===== config.mk =====
export PLATFORM = ihp-sg13g2
export DESIGN_NAME = ifft_pingpong_ram
export DESIGN_NICKNAME = d
export VERILOG_FILES = /design/src/rtl/ifft_pkg.sv /design/src/rtl/ifft_ram_bank.sv /design/src/rtl/ifft_pingpong_ram.sv
export SDC_FILE = /design/constraint.sdc
export NUM_CORES = 1
export LEC_CHECK = 0
export ABC_AREA = 1
export BUFFER_PORTS_ARGS = -buffer_cell sg13g2_buf_2
export CORE_MARGIN = 20
export CORE_UTILIZATION = 45
export CTS_CLUSTER_DIAMETER = 30
export DETAILED_ROUTE_END_ITERATION = 12
export GPL_TIMING_DRIVEN = 1
export PLACE_DENSITY_LB_ADDON = 0.15
export SYNTH_ARGS = -nofsm -noshare
export SYNTH_HDL_FRONTEND = slang
export SYNTH_SLANG_ARGS = --single-unit

===== constraint.sdc =====
create_clock -name clk -period 2.26 [get_ports clk]
set_input_delay 0.452 -clock clk [delete_from_list [all_inputs] [get_ports clk]]
set_output_delay 0.452 -clock clk [all_outputs]
set_load 0.005 [all_outputs]

===== src/rtl/ifft_pkg.sv =====
// rtl/ifft_pkg.sv - shared types and helpers for the IFFT ping-pong sample store
// Purpose : bank-state encoding, default frame depth, address bit-reversal helper.
// Ports   : none (package).
package ifft_pkg;

  localparam int ADDR_WIDTH_DEF = 4;
  localparam int DEPTH          = 2 ** ADDR_WIDTH_DEF;
  localparam int MAX_AW         = 16;

  typedef enum logic [1:0] {
    BANK_EMPTY   = 2'd0,
    BANK_FILLING = 2'd1,
    BANK_FULL    = 2'd2
  } bank_state_t;

  // Reverses the low 'width' bits of k; bits above 'width' come back as zero.
  function automatic logic [MAX_AW-1:0] bitrev(input logic [MAX_AW-1:0] k, input int width);
    logic [MAX_AW-1:0] r;
    r = '0;
    for (int i = 0; i < MAX_AW; i++) begin
      if (i < width) r[i] = k[width-1-i];
    end
    return r;
  endfunction

endpackage


===== src/rtl/ifft_ram_bank.sv =====
// rtl/ifft_ram_bank.sv - one sample bank: synchronous write port, registered read port
// Purpose : stores 2**AW words of WIDTH bits. Read is read-first against a write to the
//           same address in the same cycle; rdata holds its value when re is low.
// Ports   : clk, rst (async active-low, clears rdata only), we/waddr/wdata write port,
//           re/raddr read request, rdata registered read data.
module ifft_ram_bank #(
  parameter int WIDTH = 32,
  parameter int AW    = 4
) (
  input  logic             clk,
  input  logic             rst,
  input  logic             we,
  input  logic [AW-1:0]    waddr,
  input  logic [WIDTH-1:0] wdata,
  input  logic             re,
  input  logic [AW-1:0]    raddr,
  output logic [WIDTH-1:0] rdata
);

  logic [WIDTH-1:0] mem [0:(1<<AW)-1];

  // Contents are deliberately not reset.
  always_ff @(posedge clk) begin
    if (we) mem[waddr] <= wdata;
  end

  always_ff @(posedge clk or negedge rst) begin
    if (!rst) begin
      rdata <= '0;
    end else if (re) begin
      rdata <= mem[raddr];
    end
  end

endmodule


===== src/rtl/ifft_pingpong_ram.sv =====
// rtl/ifft_pingpong_ram.sv - double-buffered complex sample store between mapper and IFFT core
// Purpose : mapper fills one bank (optionally bit-reversed) while the core reads and writes
//           back in place on the other bank; banks swap on frame completion / rd_release.
// Ports   : clk, rst (async active-low)
//           writer : wr_valid, wr_ready, wr_re, wr_im
//           reader : frame_rdy, rd_en, rd_add, rd_valid, rd_re, rd_im
//           in-place write-back : wb_en, wb_add, wb_re, wb_im
//           rd_release : core done with the reader bank
module ifft_pingpong_ram
  import ifft_pkg::*;
#(
  parameter int DATA_WIDTH = 16,
  parameter int ADDR_WIDTH = 4,
  parameter int BITREV_WR  = 1
) (
  input  logic                  clk,
  input  logic                  rst,
  input  logic                  wr_valid,
  output logic                  wr_ready,
  input  logic [DATA_WIDTH-1:0] wr_re,
  input  logic [DATA_WIDTH-1:0] wr_im,
  output logic                  frame_rdy,
  input  logic                  rd_en,
  input  logic [ADDR_WIDTH-1:0] rd_add,
  output logic                  rd_valid,
  output logic [DATA_WIDTH-1:0] rd_re,
  output logic [DATA_WIDTH-1:0] rd_im,
  input  logic                  wb_en,
  input  logic [ADDR_WIDTH-1:0] wb_add,
  input  logic [DATA_WIDTH-1:0] wb_re,
  input  logic [DATA_WIDTH-1:0] wb_im,
  input  logic                  rd_release
);

  localparam int W = 2 * DATA_WIDTH;

  bank_state_t           state_q [2];
  bank_state_t           state_d [2];
  logic                  wsel_q, wsel_d;
  logic                  rsel_q, rsel_d;
  logic [ADDR_WIDTH-1:0] wcnt_q, wcnt_d;
  logic                  rd_sel_q;

  logic                  wr_acc, rd_acc, wb_acc, rel_acc;
  logic [ADDR_WIDTH-1:0] wr_addr;
  logic [1:0]            bank_we;
  logic [1:0]            bank_re;
  logic [ADDR_WIDTH-1:0] bank_waddr [2];
  logic [W-1:0]          bank_wdata [2];
  logic [W-1:0]          bank_rdata [2];

  // ---------------- outputs derived from registered state ----------------
  always_comb begin
    wr_ready = (state_q[wsel_q] != BANK_FULL);
    frame_rdy = (state_q[rsel_q] == BANK_FULL);
  end

  assign wr_acc  = wr_valid & wr_ready;
  assign rd_acc  = rd_en & frame_rdy;
  assign wb_acc  = wb_en & frame_rdy;
  assign rel_acc = rd_release & frame_rdy;

  assign wr_addr = (BITREV_WR != 0) ? ADDR_WIDTH'(bitrev(MAX_AW'(wcnt_q), ADDR_WIDTH)) : wcnt_q;

  // ---------------- next-state ----------------
  // Release and final write always target different banks (the writer cannot
  // accept into a FULL bank), so both updates may land in the same cycle.
  always_comb begin
    state_d = state_q;
    wsel_d  = wsel_q;
    rsel_d  = rsel_q;
    wcnt_d  = wcnt_q;
    if (rel_acc) begin
      state_d[rsel_q] = BANK_EMPTY;
      rsel_d          = ~rsel_q;
    end
    if (wr_acc) begin
      if (&wcnt_q) begin
        state_d[wsel_q] = BANK_FULL;
        wcnt_d          = '0;
        wsel_d          = ~wsel_q;
      end else begin
        state_d[wsel_q] = BANK_FILLING;
        wcnt_d          = wcnt_q + 1'b1;
      end
    end
  end

  // ---------------- state register ----------------
  always_ff @(posedge clk or negedge rst) begin
    if (!rst) begin
      state_q[0] <= BANK_EMPTY;
      state_q[1] <= BANK_EMPTY;
      wsel_q     <= 1'b0;
      rsel_q     <= 1'b0;
      wcnt_q     <= '0;
      rd_valid   <= 1'b0;
      rd_sel_q   <= 1'b0;
    end else begin
      state_q  <= state_d;
      wsel_q   <= wsel_d;
      rsel_q   <= rsel_d;
      wcnt_q   <= wcnt_d;
      rd_valid <= rd_acc;
      // Remembers which bank produced the last read so rd_re/rd_im hold across
      // idle cycles and bank swaps.
      if (rd_acc) rd_sel_q <= rsel_q;
    end
  end

  // ---------------- bank port muxing ----------------
  for (genvar b = 0; b < 2; b++) begin : g_bank
    localparam bit BSEL = (b == 1);

    always_comb begin
      if (wb_acc && (rsel_q == BSEL)) begin
        bank_we[b]    = 1'b1;
        bank_waddr[b] = wb_add;
        bank_wdata[b] = {wb_re, wb_im};
      end else begin
        bank_we[b]    = wr_acc && (wsel_q == BSEL);
        bank_waddr[b] = wr_addr;
        bank_wdata[b] = {wr_re, wr_im};
      end
      bank_re[b] = rd_acc && (rsel_q == BSEL);
    end

    ifft_ram_bank #(
      .WIDTH (W),
      .AW    (ADDR_WIDTH)
    ) u_bank (
      .clk   (clk),
      .rst   (rst),
      .we    (bank_we[b]),
      .waddr (bank_waddr[b]),
      .wdata (bank_wdata[b]),
      .re    (bank_re[b]),
      .raddr (rd_add),
      .rdata (bank_rdata[b])
    );
  end

  assign {rd_re, rd_im} = bank_rdata[rd_sel_q];

endmodule

===== ihp-sg13g2_excerpts/config.mk =====
# Excerpt of ihp-sg13g2/config.mk
# A value set with ?= is a default, which the design's own settings replace.
export DONT_USE_CELLS += \
sg13g2_lgcp_1 \
sg13g2_sighold \
sg13g2_slgcp_1 \
sg13g2_dfrbp_2
export MIN_ROUTING_LAYER    ?= Metal2
export MAX_ROUTING_LAYER    ?= Metal5

===== ihp-sg13g2_excerpts/tech.lef =====
# Excerpt of ihp-sg13g2/lef/sg13g2_tech.lef
LAYER Metal2
  TYPE ROUTING ;
  DIRECTION VERTICAL ;
  PITCH 0.48 ;
  WIDTH 0.20 ;
END Metal2
LAYER Metal3
  TYPE ROUTING ;
  DIRECTION HORIZONTAL ;
  PITCH 0.42 ;
  WIDTH 0.20 ;
END Metal3
LAYER Metal4
  TYPE ROUTING ;
  DIRECTION VERTICAL ;
  PITCH 0.48 ;
  WIDTH 0.20 ;
END Metal4
LAYER Metal5
  TYPE ROUTING ;
  DIRECTION HORIZONTAL ;
  PITCH 0.42 ;
  WIDTH 0.20 ;
END Metal5
# Excerpt of ihp-sg13g2/lef/sg13g2_stdcell.lef
SITE CoreSite
  CLASS CORE ;
  SIZE 0.48 BY 3.78 ;
END CoreSite

===== ihp-sg13g2_excerpts/setRC.tcl =====
# Excerpt of ihp-sg13g2/setRC.tcl
# Resistance in kohm and capacitance in pF, per um of wire. Final timing uses extracted values instead.
set_layer_rc -layer Metal2 -resistance 2.53519E-03 -capacitance 1.69121E-04
set_layer_rc -layer Metal3 -resistance 1.54329E-03 -capacitance 1.82832E-04
set_layer_rc -layer Metal4 -resistance 6.31424E-04 -capacitance 1.66454E-04
set_layer_rc -layer Metal5 -resistance 6.84051E-04 -capacitance 8.57431E-05
set_wire_rc -signal -resistance 2.07259E-03 -capacitance 1.73072E-04
set_wire_rc -clock -resistance 2.48603E-03 -capacitance 1.44812E-04

===== ihp-sg13g2_excerpts/cells.lib =====
/* An excerpt, not the whole library; the values are those that the flow read. It holds, for a
   selection of cell families, the type with the most instances after synthesis. It also covers part
   of the worst setup path after layout. Delay tables are given for some arcs of that path, cut to
   the rows and columns near its slews and loads. Further tables are examples, with their first few
   index points only. Other cells, attributes and tables are omitted. */
/* ihp-sg13g2/lib/sg13g2_stdcell_typ_1p20V_25C.lib */
library (sg13g2_stdcell_typ_1p20V_25C) {
  delay_model : table_lookup;
  capacitive_load_unit (1,pf);
  leakage_power_unit : "1pW";
  time_unit : "1ns";
  voltage_unit : "1V";
  input_threshold_pct_fall : 50;
  input_threshold_pct_rise : 50;
  nom_temperature : 25;
  nom_voltage : 1.2;
  output_threshold_pct_fall : 50;
  output_threshold_pct_rise : 50;
  slew_lower_threshold_pct_fall : 20;
  slew_lower_threshold_pct_rise : 20;
  slew_upper_threshold_pct_fall : 80;
  slew_upper_threshold_pct_rise : 80;
  operating_conditions (sg13g2_stdcell_typ_1p20V_25C) {
    process : 1;
    temperature : 25;
    voltage : 1.2;
  }
  power_lut_template (POWER_7x7ds1) {
    variable_1 : input_transition_time;
    variable_2 : total_output_net_capacitance;
  }
  lu_table_template (TIMING_DELAY_7x7ds1) {
    variable_1 : input_net_transition;
    variable_2 : total_output_net_capacitance;
  }
  power_lut_template (passive_POWER_7x1ds1) {
    variable_1 : input_transition_time;
  }
  cell (sg13g2_buf_4) {
    area : 14.5152;
    pin (X) {
      direction : "output";
      function : "A";
      timing () {
        related_pin : "A";
        timing_sense : positive_unate;
        timing_type : combinational;
        cell_rise (TIMING_DELAY_7x7ds1) {
          index_1 ("0.3294, 0.6408");
          index_2 ("0.001, 0.0936, 0.156");
          values ( \
            "0.186016, 0.270647, 0.313167", \
            "0.250398, 0.343617, 0.387176" \
          );
        }
      }
    }
    pin (A) {
      direction : "input";
      capacitance : 0.00370215;
    }
  }
  cell (sg13g2_dfrbpq_1) {
    area : 48.9888;
    cell_leakage_power : 510.516;
    pin (Q) {
      direction : "output";
      function : "IQ";
    }
    pin (CLK) {
      direction : "input";
      capacitance : 0.00276968;
      internal_power () {
        rise_power (passive_POWER_7x1ds1) {
          index_1 ("0.0186, 0.0966");
          values ( \
            "0.0110468, 0.0106605" \
          );
        }
      }
    }
    pin (D) {
      direction : "input";
      capacitance : 0.00141962;
    }
    pin (RESET_B) {
      direction : "input";
      capacitance : 0.00508666;
    }
    ff (IQ,IQN) {
      clear : "RESET_B'";
      clocked_on : "CLK";
      next_state : "D";
    }
  }
  cell (sg13g2_inv_1) {
    area : 5.4432;
    cell_leakage_power : 63.0032;
    pin (Y) {
      direction : "output";
      function : "!(A)";
    }
    pin (A) {
      direction : "input";
      capacitance : 0.00286745;
    }
  }
  cell (sg13g2_inv_2) {
    area : 7.2576;
    pin (Y) {
      direction : "output";
      function : "!(A)";
      timing () {
        related_pin : "A";
        timing_sense : negative_unate;
        timing_type : combinational;
        cell_fall (TIMING_DELAY_7x7ds1) {
          index_1 ("0.0186, 0.0966, 0.174");
          index_2 ("0.001, 0.0468");
          values ( \
            "0.0173028, 0.0716669", \
            "0.0342181, 0.117249", \
            "0.0429622, 0.15119" \
          );
        }
      }
    }
    pin (A) {
      direction : "input";
      capacitance : 0.00567488;
    }
  }
  cell (sg13g2_nand2_1) {
    area : 7.2576;
    cell_leakage_power : 81.2456;
    pin (Y) {
      direction : "output";
      function : "!(A*B)";
      internal_power () {
        related_pin : "B";
        rise_power (POWER_7x7ds1) {
          index_1 ("0.0186, 0.0966");
          index_2 ("0.001, 0.0234");
          values ( \
            "0.00191815, 0.00206323", \
            "0.00176814, 0.00192937" \
          );
        }
      }
    }
    pin (A) {
      direction : "input";
      capacitance : 0.00288593;
    }
    pin (B) {
      direction : "input";
      capacitance : 0.00297812;
    }
  }
  cell (sg13g2_nand3_1) {
    area : 9.072;
    pin (Y) {
      direction : "output";
      function : "!(A*B*C)";
      timing () {
        related_pin : "A";
        timing_sense : negative_unate;
        timing_type : combinational;
        cell_fall (TIMING_DELAY_7x7ds1) {
          index_1 ("0.0966, 0.174");
          index_2 ("0.001, 0.0234, 0.039");
          values ( \
            "0.0694206, 0.217081, 0.310674", \
            "0.0856332, 0.252329, 0.347774" \
          );
        }
      }
    }
    pin (A) {
      direction : "input";
      capacitance : 0.00287977;
    }
    pin (B) {
      direction : "input";
      capacitance : 0.00300949;
    }
    pin (C) {
      direction : "input";
      capacitance : 0.00297917;
    }
  }
  cell (sg13g2_nor2_2) {
    area : 10.8864;
    pin (Y) {
      direction : "output";
      function : "!(A+B)";
      timing () {
        related_pin : "A";
        timing_sense : negative_unate;
        timing_type : combinational;
        cell_rise (TIMING_DELAY_7x7ds1) {
          index_1 ("0.0186, 0.0966");
          index_2 ("0.001, 0.0234, 0.039");
          values ( \
            "0.0393946, 0.106203, 0.15156", \
            "0.0627281, 0.136898, 0.183051" \
          );
        }
      }
    }
    pin (A) {
      direction : "input";
      capacitance : 0.00580332;
    }
    pin (B) {
      direction : "input";
      capacitance : 0.00560432;
    }
  }
  cell (sg13g2_o21ai_1) {
    area : 9.072;
    pin (Y) {
      direction : "output";
      function : "!((A1+A2)*B1)";
      timing () {
        related_pin : "A1";
        timing_sense : negative_unate;
        timing_type : combinational;
        cell_rise (TIMING_DELAY_7x7ds1) {
          index_1 ("0.0186, 0.0966, 0.174");
          index_2 ("0.039, 0.0648");
          values ( \
            "0.330984, 0.508018", \
            "0.363672, 0.540956", \
            "0.391799, 0.569293" \
          );
        }
      }
    }
    pin (A1) {
      direction : "input";
      capacitance : 0.00337155;
    }
    pin (A2) {
      direction : "input";
      capacitance : 0.0033406;
    }
    pin (B1) {
      direction : "input";
      capacitance : 0.00320963;
    }
  }
}

======== Cells and area after synthesis, for the excerpt's cell types ========
cells by type
  cell type                      count  total area (sq um)
  nand2_1                        2939   21330.1
  nand3_1                        1593   14451.7
  dfrbpq_1                       1100   53887.7
  inv_1                          372    2024.9
  buf_4                          170    2467.6
  o21ai_1                        99     898.1
  nor2_2                         10     108.9
  inv_2                          1      7.3
  types not in the excerpt (18)  1621   20983.5
  total                          7905   116159.7

======== Worst setup path after layout, arc by arc ========
Extracted parasitics: loads include the wires, and delays are computed at the effective capacitance, not at the whole load.
start of the path
  kind .................................... flip-flop to flip-flop
  launch clock arrival .................... 0.4482 ns
arcs
  cell type  pins      edge in and out  input wire delay (ns)  slew at the input (ns)  fanout  load (pF)  arc delay (ns)
  dfrbpq_1   CLK to Q  rise to rise     0.0000                 0.0198                  2       0.0122     0.1895
  inv_2      A to Y    rise to fall     0.0001                 0.0585                  2       0.0134     0.0447
  nor2_2     A to Y    fall to rise     0.0001                 0.0324                  4       0.0199     0.1007
  nand3_1    A to Y    rise to fall     0.0005                 0.0993                  2       0.0076     0.1138
  buf_4      A to X    fall to fall     0.0000                 0.0976                  8       0.0479     0.1323
  buf_4      A to X    fall to fall     0.0017                 0.0517                  7       0.0255     0.0953
  buf_1      A to X    fall to fall     0.0003                 0.0339                  5       0.0196     0.1051
  buf_2      A to X    fall to fall     0.0001                 0.0687                  8       0.0346     0.1299
  buf_1      A to X    fall to fall     0.0003                 0.0656                  5       0.0191     0.1176
  o21ai_1    A1 to Y   fall to rise     0.0001                 0.0677                  1       0.0462     0.3991
  buf_4      A to X    rise to rise     0.0036                 0.4735                  6       0.0304     0.2437
  buf_1      A to X    rise to rise     0.0007                 0.0630                  2       0.0064     0.0845
  buf_1      A to X    rise to rise     0.0000                 0.0364                  2       0.0082     0.0785
  nand3_1    C to Y    rise to fall     0.0001                 0.0425                  1       0.0051     0.0899
  nand2_1    B to Y    fall to rise     0.0000                 0.0809                  1       0.0018     0.0499
end of the path
  arrival time ............................ 2.4304 ns
  data required time ...................... 2.5889 ns
  slack ................................... 0.1584 ns

==> results.json <==
{
  "outcome": "finished with violations",
  "violations": "fanout limit",
  "initial_utilization_pct": 45.5,
  "grt_max_degree": 17,
  "ys_seq_area_share_pct": 46.4,
  "ys_top_cells_by_area": "dfrbpq_1 46%, nand2_1 18%, nand3_1 12%, buf_8 5.3%, nand2_2 4.7%",
  "crit_family": "buffers and inverters",
  "core_mm2": 0.255,
  "avgRoutedWirePerCell_um": 29.6,
  "grt_overflow": 0,
  "fin_ws_ns": 0.158,
  "min_path_type": "input port to flop",
  "layout-drive-gt1-share_pct": 16.3,
  "start_kind": "flop",
  "hold_buffers": 0,
  "routabilityCongestion": 0.546,
  "dp_cells": 9556,
  "p_leak_nw": 7820,
  "syn_to_final_growth_pct": 26.9,
  "required_ns": 2.59,
  "num_tap_cells": 0,
  "clk_path_buf_depth": 4,
  "cp_slowest_cell": "o21ai_1",
  "cts_made_buffers": 454,
  "yosysTopAreaCellShare_pct": 46.4,
  "period_share_pct": 93.0,
  "placed_cell_area_mm2": 0.124,
  "synthDistinctLibCells": 26,
  "clock_latency_ns": 0.45,
  "portBuffers": 112,
  "diodes": 0,
  "cap_violations": 0,
  "firstDrtPassIters": 4,
  "dpl.hpwl_um": 229000,
  "tritoncts": "done",
  "crit_start": "state_q[1]",
  "cp.arrival_ns": 2.43,
  "cp_max_fo": 8,
  "finalClockSkew_ns": 0.00890,
  "vias": 57000,
  "root_buffer": "buf_16",
  "fp-row-count": 133,
  "drtIter0Drc": 3338,
  "worstSetupPathType": "flop to flop",
  "wirelength_um": 305000,
  "synth_ff_type": "dfrbpq_1",
  "antenna_found_initial": 3,
  "clk_pin_slew_ns": 0.02,
  "grt_pass1_vias": 57400,
  "die_h_um": 548,
  "hp-start": "rd_release",
  "synth_area_per_cell_um2": 14.7,
  "grt_pass1_wl_um": 444000,
  "ir_worst_vdd_mv": 57.2,
  "ys_ff_latch": 1100,
  "cp_common_cell": "buf_1",
  "cp_num_buf_inv": 9,
  "crit_cells": 14,
  "path_cells": "inv_2, nor2_2, nand3_1, buf_4, buf_4, buf_1, buf_2, buf_1, o21ai_1, buf_4, buf_1, buf_1, nand3_1, nand2_1",
  "yosysTopAreaCell": "dfrbpq_1",
  "die_x_um": 548,
  "die-area_mm2": 0.300,
  "synthCells": 7905,
  "instances_no_fill": 10300,
  "fin_crit_ns": 2.10,
  "drv_fanout": 1,
  "slew_viol_final": 0,
  "max_slew.worst_pin.slew_ns": 0.611,
  "final_area_mm2": 0.147,
  "syn-cell-area_mm2": 0.116,
  "via_per_inst": 5.55,
  "endpoint_kind": "flop",
  "timing.rr.start": "state_q[1]",
  "setup_viol": 0,
  "whs_ns": 0.208,
  "final_antenna_net_count": 0,
  "relSlewSlack_pct": 75.6,
  "whs_path_depth": 3,
  "synth.cells.most_frequent": "2,939 x nand2_1, 1,593 x nand3_1, 1,100 x dfrbpq_1, 500 x nand2_2, 372 x inv_1",
  "max_freq_ghz": 0.476,
  "synth_most_common_cell": "nand2_1",
  "slowest_delay_ns": 0.40,
  "yosysWarnings": 1,
  "drc_errors": 0,
  "cts_sinks": 1100,
  "track_usage_pct": 12.8,
  "hold_viol_final": 0,
  "place_ws_ns": -0.146,
  "boundaryPins": 113,
  "ctsHtreeMaxLevel": 6,
  "reg2regPathDepth": 14,
  "power_density_mw_per_mm2": 685,
  "fin_nets": 10100
}
## power by group
part | total, mW | switching (mW) | internal (mW)
Clock | 42.0 | 10.5 | 31.4
Sequential | 41.2 | 3.02 | 38.1
Combinational | 17.8 | 10.8 | 7.02
Total | 101 | 24.3 | 76.6
## cell usage in the layout, fill, tap and decap left out, types with 10 or more instances in the layout
cell type,n
dfrbpq_1,1100
inv_1,481
o21ai_1,99
nor2_2,10
nand2_2,500
inv_2,102
buf_1,835
buf_16,466
nor2b_1,47
buf_2,346
tiehi,1024
buf_4,100
mux2_1,32
nand2b_1,196
buf_8,148
nand3_1,1593
nand2_1,2939
nor2_1,74
nand3b_1,20
a21oi_1,151
## stage by stage
stage          setup TNS (ns)  power (mW)  utilization [%]
2_1_floorplan               0        54.1                -
3_3_place_gp            -1.04        58.3             48.5
3_5_place_dp            -1.25        58.8             48.5
4_1_cts                     0         101             57.7
5_1_grt              -0.00138         105             57.7
6_report                    0         101             57.7
## sequential cells by signal, indices dropped and copies added (netlist names)
signal	flops
g_bank.u_bank.mem	1024
wsel_q	1
state_q	4
g_bank.u_bank.rdata	64
wcnt_q	4
rsel_q	1
rd_sel_q	1
rd_valid	1
## routing by layer
layer | wire [um] | up-vias | GRT usage [%]
Metal1 | - | 29400 | -
Metal2 | 145000 | 26000 | 28.6
Metal3 | 146000 | 1589 | 22.6
Metal4 | 12800 | 42 | 0.403
Metal5 | 985 | - | 0.0860
## worst min-delay path, cell delays in order
cell	delay (ns)
buf_2	0.06
nand2_1	0.05
o21ai_1	0.05
## cell families after synthesis
logic type | after synthesis | share of synthesized area (%)
multiplexers | 32 | 0.500
flip-flops | 1100 | 46.4
buffers and inverters | 1132 | 12.9
AND/OR/NAND/NOR | 5384 | 38.2
XOR/XNOR | 3 | 0.0375
other | 1 | 0.00625
AO/OA/AOI/OAI | 253 | 1.99
## what timing repair did
| item | in CTS | in global routing |
|---|---|---|
| resized for setup | 0 | 4 |
| setup endpoints to repair | 0 | 13 |
| setup buffers | 0 | 4 |
## final timing paths
kind / endpoint / slack, ns
max: g_bank[1].u_bank.mem[13][28] / 0.16
min: rsel_q / 0.21
max reg2reg: g_bank[1].u_bank.mem[13][28] / 0.16
min reg2reg: g_bank[0].u_bank.mem[0][17] / 0.28
max in group asynchronous: rd_valid / 1.35
min in group asynchronous: g_bank[0].u_bank.rdata[20] / 0.30
## cell type report
type	count	area, um2
clock buffer	504	22000
clock inverter	217	1400
fill	14000	108000
inverter	373	2030
multi-input combinational	5672	47300
sequential	1100	53900
tie	1024	7430
timing repair buffer	1391	13300
Note: power is estimated with default switching activity, not from simulation.
